<file path="src/rtl/seq_det_pkg.sv">
// Shared constants and helpers for the parametrised serial sequence detector.
package seq_det_pkg;

    localparam int MAX_LEN_D = 8;
    localparam int LEN_W     = $clog2(MAX_LEN_D + 1);

    localparam logic [7:0] DEF_PATTERN = 8'b0001_0110;
    localparam int         DEF_LEN     = 5;
    localparam bit         DEF_OVERLAP = 1'b1;

    // Low-order ones mask covering the active pattern bits (max_len <= 32).
    function automatic logic [31:0] len_mask(input int len, input int max_len);
        int l;
        l = (len > max_len) ? max_len : len;
        if (l >= 32)
            return '1;
        return (32'd1 << l) - 32'd1;
    endfunction

endpackage

</file>
<file path="src/rtl/seq_detector_param_if.sv">
// Stream, configuration and status bundle of the sequence detector.
interface seq_detector_param_if #(
    parameter int MAX_LEN = 8,
    parameter int CNT_W   = 8
);
    localparam int LW = $clog2(MAX_LEN + 1);

    logic               in_valid;
    logic               in_bit;
    logic               cfg_load;
    logic [MAX_LEN-1:0] cfg_pattern;
    logic [LW-1:0]      cfg_len;
    logic               cfg_overlap;
    logic               count_clear;
    logic               match;
    logic [CNT_W-1:0]   match_count;
    logic [LW-1:0]      fill_level;

    modport master (
        output in_valid, in_bit, cfg_load, cfg_pattern,
        output cfg_len, cfg_overlap, count_clear,
        input  match, match_count, fill_level
    );

    modport slave (
        input  in_valid, in_bit, cfg_load, cfg_pattern,
        input  cfg_len, cfg_overlap, count_clear,
        output match, match_count, fill_level
    );

endinterface

</file>
<file path="src/rtl/sat_counter.sv">
// Saturating up-counter; a clear in the same cycle as an increment yields 1.
module sat_counter #(
    parameter int W = 8
) (
    input  logic         clock,
    input  logic         reset,
    input  logic         inc,
    input  logic         clr,
    output logic [W-1:0] count
);

    always_ff @(posedge clock or posedge reset) begin
        if (reset)
            count <= '0;
        else if (clr)
            count <= inc ? W'(1) : '0;
        else if (inc && (count != '1))
            count <= count + W'(1);
    end

endmodule

</file>
<file path="src/rtl/seq_detector_param.sv">
// Runtime-loadable serial pattern detector with registered match pulse,
// fill tracking and a saturating match counter.
module seq_detector_param #(
    parameter int                 MAX_LEN     = 8,
    parameter int                 CNT_W       = 8,
    parameter logic [MAX_LEN-1:0] DEF_PATTERN = MAX_LEN'(seq_det_pkg::DEF_PATTERN),
    parameter int                 DEF_LEN     = seq_det_pkg::DEF_LEN,
    parameter bit                 DEF_OVERLAP = seq_det_pkg::DEF_OVERLAP
) (
    input logic                 clock,
    input logic                 reset,
    seq_detector_param_if.slave bus
);
    import seq_det_pkg::*;

    localparam int LW = $clog2(MAX_LEN + 1);
    localparam logic [LW-1:0] MAXL = LW'(MAX_LEN);

    logic [MAX_LEN-1:0] pattern_q;
    logic [LW-1:0]      len_q;
    logic               overlap_q;
    logic [MAX_LEN-1:0] hist_q;
    logic [LW-1:0]      fill_q;
    logic               match_q;

    logic [MAX_LEN-1:0] hist_n;
    logic [MAX_LEN-1:0] mask;
    logic [LW-1:0]      fill_inc;
    logic [LW-1:0]      len_ld;
    logic               hit;

    always_comb begin
        hist_n   = {hist_q[MAX_LEN-2:0], bus.in_bit};
        fill_inc = (fill_q == MAXL) ? fill_q : fill_q + LW'(1);
        mask     = MAX_LEN'(len_mask(int'(len_q), MAX_LEN));
        len_ld   = (bus.cfg_len > MAXL) ? MAXL : bus.cfg_len;
        // A load in the same cycle drops the bit, so it can never hit.
        hit      = bus.in_valid && !bus.cfg_load
                   && (len_q != '0) && (fill_inc >= len_q)
                   && (((hist_n ^ pattern_q) & mask) == '0);
    end

    always_ff @(posedge clock or posedge reset) begin
        if (reset) begin
            pattern_q <= DEF_PATTERN;
            len_q     <= LW'(DEF_LEN);
            overlap_q <= DEF_OVERLAP;
            hist_q    <= '0;
            fill_q    <= '0;
            match_q   <= 1'b0;
        end else if (bus.cfg_load) begin
            pattern_q <= bus.cfg_pattern;
            len_q     <= len_ld;
            overlap_q <= bus.cfg_overlap;
            hist_q    <= '0;
            fill_q    <= '0;
            match_q   <= 1'b0;
        end else if (bus.in_valid) begin
            hist_q  <= hist_n;
            fill_q  <= (hit && !overlap_q) ? '0 : fill_inc;
            match_q <= hit;
        end else begin
            match_q <= 1'b0;
        end
    end

    sat_counter #(.W(CNT_W)) u_cnt (
        .clock (clock),
        .reset (reset),
        .inc   (hit),
        .clr   (bus.count_clear),
        .count (bus.match_count)
    );

    assign bus.match      = match_q;
    assign bus.fill_level = fill_q;

endmodule

</file>
<file path="src/flat_wrapper.sv">
// flat-port wrapper written by rule: the top's interface ports become plain ports
module seq_detector_param_flat import seq_det_pkg::*;
#(
    parameter int                 MAX_LEN     = 8,
    parameter int                 CNT_W       = 8,
    parameter logic [MAX_LEN-1:0] DEF_PATTERN = MAX_LEN'(seq_det_pkg::DEF_PATTERN),
    parameter int                 DEF_LEN     = seq_det_pkg::DEF_LEN,
    parameter bit                 DEF_OVERLAP = seq_det_pkg::DEF_OVERLAP
)
  (clock, reset, bus_in_valid, bus_in_bit, bus_cfg_load, bus_cfg_pattern, bus_cfg_len, bus_cfg_overlap, bus_count_clear, bus_match, bus_match_count, bus_fill_level);
  seq_detector_param_if #(.MAX_LEN(MAX_LEN), .CNT_W(CNT_W)) bus_i ();
  input logic clock;
  input logic reset;
  input wire logic [$bits(bus_i.in_valid)-1:0] bus_in_valid;
  input wire logic [$bits(bus_i.in_bit)-1:0] bus_in_bit;
  input wire logic [$bits(bus_i.cfg_load)-1:0] bus_cfg_load;
  input wire logic [$bits(bus_i.cfg_pattern)-1:0] bus_cfg_pattern;
  input wire logic [$bits(bus_i.cfg_len)-1:0] bus_cfg_len;
  input wire logic [$bits(bus_i.cfg_overlap)-1:0] bus_cfg_overlap;
  input wire logic [$bits(bus_i.count_clear)-1:0] bus_count_clear;
  output wire logic [$bits(bus_i.match)-1:0] bus_match;
  output wire logic [$bits(bus_i.match_count)-1:0] bus_match_count;
  output wire logic [$bits(bus_i.fill_level)-1:0] bus_fill_level;
  assign bus_i.in_valid = bus_in_valid;
  assign bus_i.in_bit = bus_in_bit;
  assign bus_i.cfg_load = bus_cfg_load;
  assign bus_i.cfg_pattern = bus_cfg_pattern;
  assign bus_i.cfg_len = bus_cfg_len;
  assign bus_i.cfg_overlap = bus_cfg_overlap;
  assign bus_i.count_clear = bus_count_clear;
  assign bus_match = bus_i.match;
  assign bus_match_count = bus_i.match_count;
  assign bus_fill_level = bus_i.fill_level;
  seq_detector_param #(.MAX_LEN(MAX_LEN), .CNT_W(CNT_W), .DEF_PATTERN(DEF_PATTERN), .DEF_LEN(DEF_LEN), .DEF_OVERLAP(DEF_OVERLAP)) u_core (.clock(clock), .reset(reset), .bus(bus_i));
endmodule
</file>
<file path="config.mk">
export PLATFORM = asap7
export DESIGN_NAME = seq_detector_param_flat
export DESIGN_NICKNAME = d
export VERILOG_FILES = /design/src/rtl/seq_det_pkg.sv /design/src/rtl/seq_detector_param_if.sv /design/src/rtl/sat_counter.sv /design/src/rtl/seq_detector_param.sv /design/src/flat_wrapper.sv
export SDC_FILE = /design/constraint.sdc
export NUM_CORES = 1
export LEC_CHECK = 0
export BUFFER_PORTS_ARGS = -buffer_cell BUFx2_ASAP7_75t_R
export CORE_ASPECT_RATIO = 0.5
export CORE_MARGIN = 1.2
export CORE_UTILIZATION = 57
export CORNER = TC
export DETAILED_ROUTE_END_ITERATION = 10
export PLACE_DENSITY = 0.91
export SYNTH_ARGS = -nofsm -noshare
export SYNTH_HDL_FRONTEND = slang
export SYNTH_HIERARCHICAL = 1
export SYNTH_MINIMUM_KEEP_SIZE = 0
export SYNTH_SLANG_ARGS = --single-unit
</file>
<file path="constraint.sdc">
# times in ps, capacitances in fF
create_clock -name clock -period 470 [get_ports clock]
set_input_delay 23.5 -clock clock [delete_from_list [all_inputs] [get_ports clock]]
set_output_delay 23.5 -clock clock [all_outputs]
set_load 2 [all_outputs]
</file>
==> report_table.html, run 1 <==
<table>
<tr><th>Metric</th><th>Value</th></tr>
<tr><th colspan="2">STA</th></tr>
<tr><td>Setup repair after global routing missed its margin</td><td>no</td></tr>
<tr><td>Count of final max-slew check failures</td><td>0</td></tr>
<tr><td>Part of the cycle the worst path needs</td><td>0.7917</td></tr>
<tr><td>Number of failing hold endpoints at the final stage</td><td>0</td></tr>
<tr><td>Post-layout min period</td><td>372.1 ps</td></tr>
<tr><td>Clock tree skew after final layout</td><td>3.989 ps</td></tr>
<tr><td>Hold slack final</td><td>3.191 ps</td></tr>
<tr><td>Worst max-slew margin expressed relative to the limit</td><td>0.2791</td></tr>
<tr><td>Worst Slack Setup Final</td><td>97.90 ps</td></tr>
<tr><td>Final-report setup violation count</td><td>0</td></tr>
<tr><td>Slew at the pin closest to its max-slew limit</td><td>230.7 ps</td></tr>
<tr><td>Fmax achieved</td><td>2687 MHz</td></tr>
<tr><td>Post-route setup TNS</td><td>0 ps</td></tr>
<tr><th colspan="2">Place</th></tr>
<tr><td>Placement Setup Slack</td><td>106.6 ps</td></tr>
<tr><td>Area post-placement</td><td>32.02 µm²</td></tr>
<tr><td>Port bufs</td><td>31</td></tr>
<tr><td>Weighted congestion at the end of routability-driven global placement</td><td>0.6120</td></tr>
<tr><td>HPWL after detailed placement</td><td>404.3 µm</td></tr>
<tr><th colspan="2">Worst setup path</th></tr>
<tr><td>CP startpoint kind</td><td>flip-flop</td></tr>
<tr><td>Worst reg2reg path endpoint</td><td>u_core/u_cnt/count[6]$_DFFE_PP0P_</td></tr>
<tr><td>Launch point of the worst reg-to-reg path</td><td>u_core/len_q[3]$_DFFE_PP0P_</td></tr>
<tr><td>Maximum fanout along the worst path</td><td>10</td></tr>
<tr><td>Signal arrival time at the worst endpoint</td><td>406 ps</td></tr>
<tr><td>Worst path required time</td><td>504 ps</td></tr>
<tr><td>Worst R2R Path Depth</td><td>9</td></tr>
<tr><td>WS Path Type</td><td>reg -&gt; reg</td></tr>
<tr><td>Setup crit end kind</td><td>flip-flop</td></tr>
<tr><td>Worst setup slack for register-to-register paths</td><td>98 ps</td></tr>
<tr><th colspan="2">Power and ir drop</th></tr>
<tr><td>Leak</td><td>22.92 nW</td></tr>
<tr><td>Worst ir drop on vdd</td><td>1777 µV</td></tr>
<tr><td>Combinational fraction of design power</td><td>0.237</td></tr>
<tr><td>Share of power burned in registers</td><td>0.453</td></tr>
<tr><td>PD cells</td><td>4407 mW/mm²</td></tr>
<tr><td>Relative contribution of the clock network to total power</td><td>0.310</td></tr>
<tr><td>Switching share of power</td><td>0.3302</td></tr>
<tr><td>Sw Pwr</td><td>0.04928 mW</td></tr>
<tr><td>Total internal power</td><td>0.09995 mW</td></tr>
<tr><th colspan="2">Synthesis</th></tr>
<tr><td>Most area-hungry cell type in the Yosys netlist</td><td>DFFASRHQNx1_ASAP7_75t_R</td></tr>
<tr><td>Top area cells in the synthesized netlist</td><td>DFFASRHQNx1_ASAP7_75t_R, NAND2x1_ASAP7_75t_R, OA21x2_ASAP7_75t_R</td></tr>
<tr><td>Top-area cell type share of the netlist area</td><td>0.4427</td></tr>
<tr><td>Cell Area, Synth</td><td>28.26 µm²</td></tr>
<tr><td>Share of synthesized area occupied by flip-flops and latches</td><td>0.4427</td></tr>
<tr><td>Share of synthesized registers carrying an async set or reset</td><td>1.000</td></tr>
<tr><td>Average size of a mapped cell</td><td>0.1472 µm²</td></tr>
<tr><td>Number of distinct library cell variants in the gate-level netlist after synthesis</td><td>37</td></tr>
<tr><td>Most frequent cell after synthesis</td><td>DFFASRHQNx1_ASAP7_75t_R</td></tr>
<tr><td>Synth Flop Type</td><td>DFFASRHQNx1_ASAP7_75t_R</td></tr>
<tr><td>Flop and latch count out of synthesis</td><td>33</td></tr>
<tr><td>YS warnings</td><td>34</td></tr>
<tr><td>Post-synth top cells</td><td>DFFASRHQNx1_ASAP7_75t_R, INVx1_ASAP7_75t_R, NAND2x1_ASAP7_75t_R</td></tr>
<tr><td>Mapped Cells</td><td>192</td></tr>
<tr><th colspan="2">Detailed routing</th></tr>
<tr><td>M2 Wirelength</td><td>179 µm</td></tr>
<tr><td>Count of unresolved DRC violations after routing</td><td>0</td></tr>
<tr><td>Routed length on M3</td><td>276 µm</td></tr>
<tr><td>Vias</td><td>1,990</td></tr>
<tr><td>Total length of routed wires</td><td>523 µm</td></tr>
<tr><td>Wirelength per Cell</td><td>1.720 µm</td></tr>
<tr><td>Detail-routed via count per cell</td><td>6.546</td></tr>
<tr><td>First-pass detailed-route iteration total</td><td>4</td></tr>
<tr><td>DRC marker count from the first detailed-route iteration</td><td>92</td></tr>
<tr><td>M4 wire length</td><td>52 µm</td></tr>
<tr><td>Number of nets with antenna violations after detailed routing</td><td>0</td></tr>
<tr><th colspan="2">Run status</th></tr>
<tr><td>Result of the run</td><td>finished, final reports clean</td></tr>
<tr><th colspan="2">Die</th></tr>
<tr><td>Die outline height</td><td>7.379 µm</td></tr>
<tr><td>Core area</td><td>45.36 µm²</td></tr>
<tr><td>Die extent in x</td><td>12.36 µm</td></tr>
<tr><td>Die area</td><td>91.18 µm²</td></tr>
<tr><td>Top-Level Pins</td><td>32</td></tr>
<tr><td>Number of placement rows</td><td>17</td></tr>
<tr><td>Initial core utilization</td><td>0.6230</td></tr>
<tr><th colspan="2">Clock tree</th></tr>
<tr><td>Clock latency at the later pin of the worst-skew pair</td><td>50 ps</td></tr>
<tr><td>Gates resized, CTS repair</td><td>0</td></tr>
<tr><td>Cts bufs inserted</td><td>5</td></tr>
<tr><td>Number of levels in the clock H-tree</td><td>2</td></tr>
<tr><td>CTS sink cnt</td><td>33</td></tr>
<tr><td>Maximum clock path buffer count</td><td>2</td></tr>
<tr><td>Root Buffer Master</td><td>BUFx2_ASAP7_75t_R</td></tr>
<tr><td>Clock edge transition at the registers on the reported setup and hold paths</td><td>29 ps</td></tr>
<tr><td>CTS tree</td><td>done</td></tr>
<tr><th colspan="2">Layout</th></tr>
<tr><td>Finished Cell Area</td><td>33.87 µm²</td></tr>
<tr><td>Share of cells above drive strength 1</td><td>0.4222</td></tr>
<tr><td>Share of the core filled with cells</td><td>0.7467</td></tr>
<tr><td>Post-synthesis to final-layout area growth</td><td>19.87%</td></tr>
<tr><td>Final antenna diode count</td><td>0</td></tr>
<tr><td>Fill count</td><td>225</td></tr>
<tr><td>Number of nets in the layout</td><td>289</td></tr>
<tr><th colspan="2">GRT</th></tr>
<tr><td>Global-route wire length before repair</td><td>864 µm</td></tr>
<tr><td>Number of global-route vias before repair</td><td>1,953</td></tr>
<tr><td>Global route total overflow</td><td>0</td></tr>
<tr><td>Largest net degree at the start of global routing</td><td>33</td></tr>
<tr><td>Global routing usage summed across all routing layers</td><td>0.07492</td></tr>
<tr><th colspan="2">Hold path</th></tr>
<tr><td>Worst min-delay path category</td><td>in -&gt; reg</td></tr>
<tr><td>Hold Path Cell Cnt</td><td>2</td></tr>
<tr><td>Beginning of the worst hold path</td><td>bus_in_bit</td></tr>
<tr><td>Worst hold endpoint</td><td>u_core/hist_q[0]$_DFFE_PP0P_</td></tr>
<tr><th colspan="2">Job</th></tr>
<tr><td># Max-Cap Violations</td><td>0</td></tr>
</table>
## power groups by stage
stage	clock network (mW)	registers, mW	logic [mW]
after floorplan	0	0.0665	0.0313
after global placement	0	0.0692	0.0320
after CTS	0.0463	0.0676	0.0350
after global routing	0.0491	0.0680	0.0372
final	0.0463	0.0676	0.0353
after detailed placement	0	0.0695	0.0326
## critical path, stage by stage (launching register included)
cell,delay [ps]
DFFASRHQNx1_ASAP7_75t_R,98
OA211x2_ASAP7_75t_R,61
OR2x2_ASAP7_75t_R,25
AND5x2_ASAP7_75t_R,29
NAND2x1_ASAP7_75t_R,14
NOR2x1_ASAP7_75t_R,23
INVx1_ASAP7_75t_R,29
OR2x2_ASAP7_75t_R,32
OR4x1_ASAP7_75t_R,18
AND3x2_ASAP7_75t_R,27
## state kept, by name (all words and copies together), names as in the netlist
name,count
u_core/bus.fill_level,4
u_core/u_cnt/count,8
u_core/len_q,4
u_core/bus.match,1
u_core/overlap_q,1
u_core/hist_q,7
u_core/pattern_q,8
## layer usage
| metal | vias up | global-route usage | part of all wire |
|---|---|---|---|
| M1 | 766 | - | - |
| M2 | 1082 | 0.1505 | 0.34 |
| M3 | 124 | 0.1636 | 0.53 |
| M4 | 18 | 0.02722 | 0.099 |
| M5 | 0 | 0.02311 | 0.029 |
| M6 | 0 | 0 | 0 |
| M7 | - | 0 | 0 |
## how the worst max path moves through the flow
stage	to	depth (start not counted)	slack [ps]	start
floorplan	u_core/u_cnt/count[6]$_DFFE_PP0P_	9	138	u_core/bus.fill_level[2]$_DFFE_PP0P_
global placement	u_core/u_cnt/count[6]$_DFFE_PP0P_	9	116	u_core/len_q[3]$_DFFE_PP0P_
detailed placement	u_core/u_cnt/count[7]$_DFFE_PP0P_	9	107	u_core/len_q[3]$_DFFE_PP0P_
CTS	u_core/u_cnt/count[6]$_DFFE_PP0P_	9	101	u_core/len_q[3]$_DFFE_PP0P_
global route	u_core/u_cnt/count[6]$_DFFE_PP0P_	9	90	u_core/len_q[3]$_DFFE_PP0P_
finish	u_core/u_cnt/count[6]$_DFFE_PP0P_	9	98	u_core/len_q[3]$_DFFE_PP0P_
## cells in the final DEF, fill, tap and decap left out, drive strengths merged, types with 3 or more instances in the layout
cell,count
BUF,56
DFFASRHQN,33
NAND2,25
AO22,4
AO21,5
AND2,6
TIEHI,33
OA21,15
OR2,4
AOI21,4
OA211,13
OR4,3
AO32,5
AND3,3
INV,28
XOR2,3
OR3,5
XNOR2,7
NOR2,6
## per-stage QoR
step | instances | total power [mW]
after floorplan | 223 | 0.09785
after global placement | 280 | 0.1012
after detailed placement | 280 | 0.1021
after CTS | 303 | 0.1489
after global routing | 304 | 0.1543
final | 304 | 0.1493
## final cells by class
cell class,instances,area (µm²),share of cell area
multi-input combinational,120,13.49,0.3982
clock buffer,7,0.6124,0.01808
tie,33,1.443,0.04262
tap,34,0.9914,0.02927
inverter,28,1.239,0.03659
timing repair buffer,49,3.587,0.1059
sequential,33,12.51,0.3693
## logic make-up (layout without fill, tap and decap cells)
family                   count (synthesis)  count (layout)  share of synthesized area
AND/OR/NAND/NOR                         57              57                     0.1930
AO/OA/AOI/OAI                           52              52                     0.2219
buffers and inverters                   37              84                    0.07688
flip-flops                              33              33                     0.4427
XOR/XNOR                                10              10                    0.05779
other                                    2              33                   0.003096
adder cells (fa/ha/maj)                  1               1                   0.004644
## what timing repair did
item	CTS	global route
endpoints found under the setup margin	0	0
endpoints found under the hold margin	24	1
hold buffers	16	1
setup buffers	0	0
No activity file was read; power rests on OpenSTA's default activity.
==> run 2: changes to the inputs <==
--- a/config.mk
+++ b/config.mk
@@ -5,13 +5,14 @@
 export SDC_FILE = /design/constraint.sdc
 export NUM_CORES = 1
 export LEC_CHECK = 0
+export ABC_AREA = 1
 export BUFFER_PORTS_ARGS = -buffer_cell BUFx2_ASAP7_75t_R
 export CORE_ASPECT_RATIO = 0.5
 export CORE_MARGIN = 1.2
 export CORE_UTILIZATION = 57
 export CORNER = TC
 export DETAILED_ROUTE_END_ITERATION = 10
-export PLACE_DENSITY = 0.91
+export PLACE_DENSITY = 0.9
 export SYNTH_ARGS = -nofsm -noshare
 export SYNTH_HDL_FRONTEND = slang
 export SYNTH_HIERARCHICAL = 1
==> constraint.sdc (replaced) <==
# times in ps, capacitances in fF
create_clock -name clock -period 370 [get_ports clock]
set_input_delay 18.5 -clock clock [delete_from_list [all_inputs] [get_ports clock]]
set_output_delay 18.5 -clock clock [all_outputs]
set_load 2 [all_outputs]
==> report_table.html, run 2 <==
<table>
<tr><th>Metric</th><th>Value</th></tr>
<tr><th colspan="2">Layout</th></tr>
<tr><td>Most common cell after layout, fill and taps aside</td><td>BUFx2_ASAP7_75t_R</td></tr>
<tr><td>Fill count</td><td>262 (+16%)</td></tr>
<tr><td>Highest-count cells in the layout ignoring fill and taps</td><td>BUFx2_ASAP7_75t_R, DFFASRHQNx1_ASAP7_75t_R, TIEHIx1_ASAP7_75t_R</td></tr>
<tr><td>Number of nets in the layout</td><td>336 (+16%)</td></tr>
<tr><td>Largest registers</td><td>u_core/pattern_q (8), u_core/u_cnt/count (8), u_core/hist_q (7)</td></tr>
<tr><td>Area taken by multi-input logic gates</td><td>15.60 µm² (+16%)</td></tr>
<tr><td>Post-synthesis to final-layout area growth</td><td>25.68%</td></tr>
<tr><td>Share of cells above drive strength 1</td><td>0.3553 (-0.06688)</td></tr>
<tr><td>Sequential standard cell area</td><td>12.51 µm² (unchanged)</td></tr>
<tr><td>Final antenna diode count</td><td>0 (unchanged)</td></tr>
<tr><th colspan="2">Die</th></tr>
<tr><td>Core area</td><td>50.13 µm² (+11%)</td></tr>
<tr><td>Number of placement rows</td><td>18 (+1)</td></tr>
<tr><td>Die outline height</td><td>7.591 µm (+2.9%)</td></tr>
<tr><td>Die area</td><td>97.03 µm² (+6.4%)</td></tr>
<tr><td>Initial core utilization</td><td>0.6129 (-0.01010)</td></tr>
<tr><td>Die extent in x</td><td>12.78 µm (+3.4%)</td></tr>
<tr><td>Top-Level Pins</td><td>32 (unchanged)</td></tr>
<tr><th colspan="2">Synthesis</th></tr>
<tr><td>Flop and latch count out of synthesis</td><td>33 (unchanged)</td></tr>
<tr><td>Mapped Cells</td><td>214 (+11%)</td></tr>
<tr><td>Top-area cell type share of the netlist area</td><td>0.4072 (-0.03551)</td></tr>
<tr><td>Number of distinct library cell variants in the gate-level netlist after synthesis</td><td>30 (-19%)</td></tr>
<tr><td>Share of synthesized registers carrying an async set or reset</td><td>1.000 (unchanged)</td></tr>
<tr><td>Most area-hungry cell type in the Yosys netlist</td><td>DFFASRHQNx1_ASAP7_75t_R</td></tr>
<tr><td>Post-synth top cells</td><td>DFFASRHQNx1_ASAP7_75t_R, INVx1_ASAP7_75t_R, NOR2x1_ASAP7_75t_R</td></tr>
<tr><td>Most frequent cell after synthesis</td><td>DFFASRHQNx1_ASAP7_75t_R</td></tr>
<tr><td>Cell Area, Synth</td><td>30.72 µm² (+8.7%)</td></tr>
<tr><td>Average size of a mapped cell</td><td>0.1436 µm² (-2.5%)</td></tr>
<tr><td>Top area cells in the synthesized netlist</td><td>DFFASRHQNx1_ASAP7_75t_R, NOR2x1_ASAP7_75t_R, NAND2x1_ASAP7_75t_R</td></tr>
<tr><td>Synth Flop Type</td><td>DFFASRHQNx1_ASAP7_75t_R</td></tr>
<tr><td>Share of synthesized area occupied by flip-flops and latches</td><td>0.4072 (-0.03551)</td></tr>
<tr><td>YS warnings</td><td>34 (unchanged)</td></tr>
<tr><th colspan="2">Worst setup path</th></tr>
<tr><td>CP peak stage delay</td><td>90 ps (-8 ps)</td></tr>
<tr><td>Setup crit end kind</td><td>flip-flop</td></tr>
<tr><td>Maximum fanout along the worst path</td><td>6 (-4)</td></tr>
<tr><td>Worst path required time</td><td>403 ps (-101 ps)</td></tr>
<tr><td>Worst setup slack for register-to-register paths</td><td>16 ps (-82 ps)</td></tr>
<tr><td>CP startpoint kind</td><td>flip-flop</td></tr>
<tr><td>Cell type of the slowest stage on the worst timing path</td><td>DFFASRHQNx1_ASAP7_75t_R</td></tr>
<tr><td>Buf/Inv on CP</td><td>2 (+1)</td></tr>
<tr><td>WS Path Type</td><td>reg -&gt; reg</td></tr>
<tr><td>Signal arrival time at the worst endpoint</td><td>387 ps (-19 ps)</td></tr>
<tr><td>Critical Path, Cell by Cell</td><td>BUFx6f -&gt; NAND2x2 -&gt; AOI22x1 -&gt; NAND2x1 -&gt; NOR2x1 -&gt; NAND2x1 -&gt; NOR2x1 -&gt; OAI21x1 -&gt; BUFx3 -&gt; OAI21x1 -&gt; AOI21x1</td></tr>
<tr><td>Cell class contributing the biggest share of worst-path delay</td><td>simple AND/OR/NAND/NOR gates</td></tr>
<tr><th colspan="2">Power and ir drop</th></tr>
<tr><td>PD cells</td><td>5084 mW/mm² (+15%)</td></tr>
<tr><td>Worst ir drop on vdd</td><td>2044 µV (+15%)</td></tr>
<tr><td>Leak</td><td>26.70 nW (+16%)</td></tr>
<tr><td>Overall power after layout</td><td>0.1963 mW (+31%)</td></tr>
<tr><th colspan="2">Detailed routing</th></tr>
<tr><td>Wirelength per Cell</td><td>1.542 µm (-10%)</td></tr>
<tr><td>Detail-routed via count per cell</td><td>6.071 (-7.3%)</td></tr>
<tr><td>Count of unresolved DRC violations after routing</td><td>0 (unchanged)</td></tr>
<tr><td>DRC marker count from the first detailed-route iteration</td><td>16 (-83%)</td></tr>
<tr><td>Number of nets with antenna violations after detailed routing</td><td>0 (unchanged)</td></tr>
<tr><td>Vias</td><td>2,149 (+8.0%)</td></tr>
<tr><td>Total length of routed wires</td><td>546 µm (+4.4%)</td></tr>
<tr><td>First-pass detailed-route iteration total</td><td>2 (-2)</td></tr>
<tr><th colspan="2">Hold path</th></tr>
<tr><td>Worst min-delay path category</td><td>in -&gt; reg</td></tr>
<tr><th colspan="2">GRT</th></tr>
<tr><td>Number of global-route vias before repair</td><td>2,089 (+7.0%)</td></tr>
<tr><td>Global-route wire length before repair</td><td>938 µm (+8.6%)</td></tr>
<tr><td>Global route total overflow</td><td>0 (unchanged)</td></tr>
<tr><td>Largest net degree at the start of global routing</td><td>22 (-33%)</td></tr>
<tr><td>Global routing usage summed across all routing layers</td><td>0.07333 (-0.001591)</td></tr>
<tr><th colspan="2">Clock tree</th></tr>
<tr><td>Clock latency at the later pin of the worst-skew pair</td><td>53 ps (+3 ps)</td></tr>
<tr><td>Clock edge transition at the registers on the reported setup and hold paths</td><td>36 ps (+7 ps)</td></tr>
<tr><td>Number of levels in the clock H-tree</td><td>2 (unchanged)</td></tr>
<tr><td>CTS sink cnt</td><td>33 (unchanged)</td></tr>
<tr><td>Cts bufs inserted</td><td>5 (unchanged)</td></tr>
<tr><td>CTS tree</td><td>done</td></tr>
<tr><td>Root Buffer Master</td><td>BUFx2_ASAP7_75t_R</td></tr>
<tr><td>Maximum clock path buffer count</td><td>2 (unchanged)</td></tr>
<tr><td>Gates resized, CTS repair</td><td>0 (unchanged)</td></tr>
<tr><th colspan="2">STA</th></tr>
<tr><td>Part of the cycle the worst path needs</td><td>0.9564 (+0.1647)</td></tr>
<tr><td>Worst max-slew margin expressed relative to the limit</td><td>0.4168 (+0.1377)</td></tr>
<tr><td>Post-layout min period</td><td>353.9 ps (-18.25 ps)</td></tr>
<tr><td>Fmax achieved</td><td>2826 MHz (+5.2%)</td></tr>
<tr><td>Final-report setup violation count</td><td>0 (unchanged)</td></tr>
<tr><td>Post-route setup TNS</td><td>0 ps (unchanged)</td></tr>
<tr><td>Clock tree skew after final layout</td><td>5.682 ps (+1.694 ps)</td></tr>
<tr><td>Worst Slack Setup Final</td><td>16.15 ps (-81.75 ps)</td></tr>
<tr><td>Slew at the pin closest to its max-slew limit</td><td>186.6 ps (-44.07 ps)</td></tr>
<tr><td>Number of failing hold endpoints at the final stage</td><td>0 (unchanged)</td></tr>
<tr><td>Setup repair after global routing missed its margin</td><td>no</td></tr>
<tr><td>Count of final max-slew check failures</td><td>0 (unchanged)</td></tr>
<tr><th colspan="2">Place</th></tr>
<tr><td>HPWL after detailed placement</td><td>403.2 µm (-0.27%)</td></tr>
<tr><td>Placement Setup Slack</td><td>17.62 ps (-88.95 ps)</td></tr>
<tr><td>Weighted congestion at the end of routability-driven global placement</td><td>0.5416 (-12%)</td></tr>
<tr><td>Port bufs</td><td>31 (unchanged)</td></tr>
<tr><th colspan="2">Run status</th></tr>
<tr><td>Result of the run</td><td>finished, final reports clean</td></tr>
<tr><th colspan="2">Job</th></tr>
<tr><td># Max-Cap Violations</td><td>0 (unchanged)</td></tr>
</table>
run 2: report_power, final:
part | leakage [nW] | total (mW) | internal [mW] | switching, mW
Sequential | 5.11 | 0.0809 | 0.0739 | 0.00705
Combinational | 20.8 | 0.0519 | 0.0239 | 0.0280
Clock | 0.759 | 0.0635 | 0.0252 | 0.0383
run 2: through the flow:
step / hold WS [ps] / instance area (µm²) / util / instances
floorplan: 13.11 / 32.08 / - / 245
detailed placement: 36.77 / 35.04 / 0.6990 / 308
finish: 5.420 / 38.61 / 0.7702 / 354
global route: 4.011 / 38.61 / 0.7702 / 354
CTS: 0.3315 / 38.21 / 0.7624 / 350
global placement: 36.62 / 35.04 / 0.6990 / 308
run 2: worst min-delay path: stages:
cell and delay [ps]:
BUFx2_ASAP7_75t_R 15, BUFx2_ASAP7_75t_R 21, NAND2x1_ASAP7_75t_R 14, OAI21x1_ASAP7_75t_R 8
run 2: area by class of cell:
cell class                      count  share of cell area
Clock buffer                        6             0.01397
Timing Repair Buffer               73              0.1435
Tap cell                           36             0.02719
Tie cell                           33             0.03739
Multi-Input combinational cell    135              0.4041
Sequential cell                    33              0.3240
Clock inverter                      2            0.004154
Inverter                           36             0.04569
run 2: final timing paths:
path | from | endpoint | depth (start not counted)
min | bus_count_clear | u_core/u_cnt/count[0]$_DFFE_PP0P_ | 4
max reg2reg | u_core/len_q[3]$_DFFE_PP0P_ | u_core/u_cnt/count[4]$_DFFE_PP0P_ | 11
min reg2reg | u_core/u_cnt/count[7]$_DFFE_PP0P_ | u_core/u_cnt/count[7]$_DFFE_PP0P_ | 1
max | u_core/len_q[3]$_DFFE_PP0P_ | u_core/u_cnt/count[4]$_DFFE_PP0P_ | 11
min in group asynchronous | reset | u_core/u_cnt/count[3]$_DFFE_PP0P_ | 4
max in group asynchronous | reset | u_core/bus.fill_level[2]$_DFFE_PP0P_ | 4
run 2: kinds of logic (layout without fill, tap and decap cells):
group | count (synthesis) | in the layout | share of synthesized area
simple gates | 75 | 75 | 0.2582
buf+inv | 44 | 117 | 0.08211
xor+xnor | 13 | 13 | 0.06882
flops | 33 | 33 | 0.4072
compound gates | 47 | 47 | 0.1808
other cells | 2 | 33 | 0.002848
run 2: what timing repair did:
item                       4_1_cts  5_1_grt
hold buffers                    34        1
hold endpoints to repair        25        1
setup buffers                    0        3
setup endpoints to repair        0        3
run 2: metal layers:
metal | vias up | wire (µm) | global-route usage
M7 | - | 0 | 0
M6 | 0 | 0 | 0
M5 | 0 | 20 | 0.02341
M4 | 22 | 50 | 0.02850
M3 | 120 | 269 | 0.1455
M2 | 1168 | 206 | 0.1616
M1 | 839 | - | -
==> run 3: changes to the inputs <==
==> constraint.sdc (replaced) <==
# times in ps, capacitances in fF
create_clock -name clock -period 370 [get_ports clock]
set_input_delay 55.5 -clock clock [delete_from_list [all_inputs] [get_ports clock]]
set_output_delay 55.5 -clock clock [all_outputs]
set_load 2 [all_outputs]
==> report_table.html, run 3 (synthesis results as in run 2) <==
<table>
<tr><th>Metric</th><th>Value</th></tr>
<tr><th colspan="2">Run status</th></tr>
<tr><td>Result of the run</td><td>finished, final reports clean</td></tr>
<tr><th colspan="2">Hold path</th></tr>
<tr><td>Worst min-delay path category</td><td>in -&gt; async</td></tr>
<tr><th colspan="2">Power and ir drop</th></tr>
<tr><td>PD cells</td><td>5270 mW/mm² (+3.7%)</td></tr>
<tr><td>Share of power burned in registers</td><td>0.424 (+0.012)</td></tr>
<tr><td>Combinational fraction of design power</td><td>0.241 (-0.023)</td></tr>
<tr><td>Worst ir drop on vdd</td><td>2191 µV (+7.2%)</td></tr>
<tr><td>Sw Pwr</td><td>0.07161 mW (-2.3%)</td></tr>
<tr><td>Overall power after layout</td><td>0.1898 mW (-3.3%)</td></tr>
<tr><td>Switching share of power</td><td>0.3772 (+0.003578)</td></tr>
<tr><td>Leak</td><td>23.99 nW (-10%)</td></tr>
<tr><td>Relative contribution of the clock network to total power</td><td>0.335 (+0.011)</td></tr>
<tr><td>Total internal power</td><td>0.1182 mW (-3.8%)</td></tr>
<tr><th colspan="2">STA</th></tr>
<tr><td>Part of the cycle the worst path needs</td><td>0.9599 (+0.003499)</td></tr>
<tr><td>Post-route setup TNS</td><td>0 ps (unchanged)</td></tr>
<tr><td>Post-layout min period</td><td>355.1 ps (+1.294 ps)</td></tr>
<tr><td>Slew at the pin closest to its max-slew limit</td><td>151.0 ps (-35.59 ps)</td></tr>
<tr><td>Hold slack final</td><td>13.99 ps (+8.569 ps)</td></tr>
<tr><td>Fmax achieved</td><td>2816 MHz (-0.36%)</td></tr>
<tr><td>Worst max-slew margin expressed relative to the limit</td><td>0.5280 (+0.1112)</td></tr>
<tr><td>Setup repair after global routing missed its margin</td><td>no</td></tr>
<tr><td>Count of final max-slew check failures</td><td>0 (unchanged)</td></tr>
<tr><td>Final-report setup violation count</td><td>0 (unchanged)</td></tr>
<tr><td>Clock tree skew after final layout</td><td>5.712 ps (+0.02979 ps)</td></tr>
<tr><td>Number of failing hold endpoints at the final stage</td><td>0 (unchanged)</td></tr>
<tr><th colspan="2">Worst setup path</th></tr>
<tr><td>Launch point of the worst reg-to-reg path</td><td>u_core/bus.fill_level[1]$_DFFE_PP0P_</td></tr>
<tr><td>Signal arrival time at the worst endpoint</td><td>390 ps (+3 ps)</td></tr>
<tr><td>Worst R2R Path Depth</td><td>11 (unchanged)</td></tr>
<tr><td>Maximum fanout along the worst path</td><td>8 (+2)</td></tr>
<tr><td>Worst reg2reg path endpoint</td><td>u_core/u_cnt/count[1]$_DFFE_PP0P_</td></tr>
<tr><td>WS Path Type</td><td>reg -&gt; reg</td></tr>
<tr><td>Worst path required time</td><td>405 ps (+2 ps)</td></tr>
<tr><td>Start point of the critical path</td><td>u_core/bus.fill_level[1]$_DFFE_PP0P_</td></tr>
<tr><td>Capture point of the critical path</td><td>u_core/u_cnt/count[1]$_DFFE_PP0P_</td></tr>
<tr><td>CP startpoint kind</td><td>flip-flop</td></tr>
<tr><td>Worst setup slack for register-to-register paths</td><td>15 ps (about the same)</td></tr>
<tr><td>Setup crit end kind</td><td>flip-flop</td></tr>
<tr><th colspan="2">Place</th></tr>
<tr><td>Port bufs</td><td>31 (unchanged)</td></tr>
<tr><td>HPWL after detailed placement</td><td>409.1 µm (+1.5%)</td></tr>
<tr><td>Weighted congestion at the end of routability-driven global placement</td><td>0.5658 (+4.5%)</td></tr>
<tr><th colspan="2">Detailed routing</th></tr>
<tr><td>Number of nets with antenna violations after detailed routing</td><td>0 (unchanged)</td></tr>
<tr><td>Wirelength per Cell</td><td>1.578 µm (+2.3%)</td></tr>
<tr><td>Vias</td><td>1,938 (-9.8%)</td></tr>
<tr><td>DRC marker count from the first detailed-route iteration</td><td>8 (-8)</td></tr>
<tr><td>First-pass detailed-route iteration total</td><td>3 (+1)</td></tr>
<tr><td>Detail-routed via count per cell</td><td>6.056 (-0.24%)</td></tr>
<tr><td>Count of unresolved DRC violations after routing</td><td>0 (unchanged)</td></tr>
<tr><td>Total length of routed wires</td><td>505 µm (-7.5%)</td></tr>
<tr><th colspan="2">Job</th></tr>
<tr><td># Max-Cap Violations</td><td>0 (unchanged)</td></tr>
<tr><th colspan="2">Layout</th></tr>
<tr><td>Highest-count cells in the layout ignoring fill and taps</td><td>BUFx2_ASAP7_75t_R, DFFASRHQNx1_ASAP7_75t_R, TIEHIx1_ASAP7_75t_R</td></tr>
<tr><td>Post-synthesis to final-layout area growth</td><td>17.28%</td></tr>
<tr><td>Area taken by multi-input logic gates</td><td>15.60 µm² (unchanged)</td></tr>
<tr><td>Share of cells above drive strength 1</td><td>0.2782 (-0.07718)</td></tr>
<tr><td>Sequential standard cell area</td><td>12.51 µm² (unchanged)</td></tr>
<tr><td>Final antenna diode count</td><td>0 (unchanged)</td></tr>
<tr><td>Fill count</td><td>270 (+3.1%)</td></tr>
<tr><td>Number of nets in the layout</td><td>302 (-10%)</td></tr>
<tr><td>Largest registers</td><td>u_core/pattern_q (8), u_core/u_cnt/count (8), u_core/hist_q (7)</td></tr>
<tr><td>Most common cell after layout, fill and taps aside</td><td>BUFx2_ASAP7_75t_R</td></tr>
<tr><th colspan="2">GRT</th></tr>
<tr><td>Global routing usage summed across all routing layers</td><td>0.06845 (-0.004879)</td></tr>
<tr><td>Global route total overflow</td><td>0 (unchanged)</td></tr>
<tr><td>Largest net degree at the start of global routing</td><td>22 (unchanged)</td></tr>
<tr><td>Number of global-route vias before repair</td><td>1,926 (-7.8%)</td></tr>
<tr><td>Global-route wire length before repair</td><td>872 µm (-7.0%)</td></tr>
<tr><th colspan="2">Die</th></tr>
<tr><td>Die area</td><td>97.03 µm² (unchanged)</td></tr>
<tr><td>Initial core utilization</td><td>0.6129 (unchanged)</td></tr>
<tr><td>Die outline height</td><td>7.591 µm (unchanged)</td></tr>
<tr><td>Number of placement rows</td><td>18 (unchanged)</td></tr>
<tr><td>Top-Level Pins</td><td>32 (unchanged)</td></tr>
<tr><td>Core area</td><td>50.13 µm² (unchanged)</td></tr>
<tr><td>Die extent in x</td><td>12.78 µm (unchanged)</td></tr>
<tr><th colspan="2">Clock tree</th></tr>
<tr><td>Clock latency at the later pin of the worst-skew pair</td><td>53 ps (about the same)</td></tr>
<tr><td>Maximum clock path buffer count</td><td>2 (unchanged)</td></tr>
<tr><td>Root Buffer Master</td><td>BUFx2_ASAP7_75t_R</td></tr>
<tr><td>CTS tree</td><td>done</td></tr>
<tr><td>CTS sink cnt</td><td>33 (unchanged)</td></tr>
<tr><td>Number of levels in the clock H-tree</td><td>2 (unchanged)</td></tr>
<tr><td>Number of buffers inserted by hold repair at cts</td><td>0 (-100%)</td></tr>
<tr><td>Clock edge transition at the registers on the reported setup and hold paths</td><td>35 ps (about the same)</td></tr>
<tr><td>Cts bufs inserted</td><td>5 (unchanged)</td></tr>
</table>
## run 3: cell count changes in the layout (fill, tap and decap cells not counted)
cell,previous run,this run
BUFx6f_ASAP7_75t_R,2,0
BUFx2_ASAP7_75t_R,71,36
BUFx3_ASAP7_75t_R,5,8
## run 3: metrics by stage
stage | instances | instance area (µm²) | util | setup WS, ps
CTS | 317 | 35.76 | 0.7135 | 11.52
finish | 320 | 36.03 | 0.7187 | 14.85
floorplan | 245 | 32.08 | - | 24.11
global placement | 309 | 35.06 | 0.6995 | 29.51
global route | 320 | 36.03 | 0.7187 | 0.6624
detailed placement | 309 | 35.06 | 0.6995 | 17.65
## run 3: per-layer routing
metal / wire, µm / global-route usage
M6: 0 / 0
M3: 252 / 0.1397
M4: 39 / 0.02484
M7: 0 / 0
M5: 21 / 0.02384
M2: 191 / 0.1463
## run 3: critical path, stage by stage, from the launching register on
cell	delay, ps
DFFASRHQNx1_ASAP7_75t_R	83
NOR2x2_ASAP7_75t_R	30
NAND2x2_ASAP7_75t_R	21
XOR2x1_ASAP7_75t_R	31
NOR2x1_ASAP7_75t_R	20
NOR2x1_ASAP7_75t_R	19
NAND2x2_ASAP7_75t_R	16
NOR2x1_ASAP7_75t_R	21
OAI21x1_ASAP7_75t_R	42
NOR2x2_ASAP7_75t_R	26
NOR2x2_ASAP7_75t_R	16
NOR2x2_ASAP7_75t_R	10
## run 3: what timing repair did
action,4_1_cts,5_1_grt
resized for setup,0,0
setup buffers,0,3
endpoints found under the setup margin,0,4
## run 3: power groups by stage
stage,sequential (mW),clock (mW),combinational (mW)
after floorplan,0.0804,0,0.0405
after global placement,0.0827,0,0.0446
after detailed placement,0.0829,0,0.0451
after CTS,0.0805,0.0639,0.0453
after global routing,0.0809,0.0673,0.0486
final,0.0804,0.0636,0.0458
## run 3: how the worst min path moves through the flow
stage,from,end,slack (ps),cells past startpoint
3_3_place_gp,u_core/u_cnt/count[7]$_DFFE_PP0P_,u_core/u_cnt/count[7]$_DFFE_PP0P_,65,1
5_1_grt,bus_count_clear,u_core/u_cnt/count[7]$_DFFE_PP0P_,12,2
3_5_place_dp,u_core/u_cnt/count[7]$_DFFE_PP0P_,u_core/u_cnt/count[7]$_DFFE_PP0P_,66,1
2_1_floorplan,bus_count_clear,u_core/u_cnt/count[7]$_DFFE_PP0P_,50,1
6_report,reset,u_core/u_cnt/count[0]$_DFFE_PP0P_,14,2
4_1_cts,reset,u_core/u_cnt/count[7]$_DFFE_PP0P_,12,2
## run 3: area by class of cell
| class | count | share of cell area |
|---|---|---|
| well taps | 36 | 0.02914 |
| clock buffers | 6 | 0.01497 |
| repair buffers | 39 | 0.08215 |
| multi-input cells | 135 | 0.4330 |
| flip-flops and latches | 33 | 0.3472 |
| clock inverters | 2 | 0.004452 |
| tie cells | 33 | 0.04006 |
| inverters | 36 | 0.04897 |
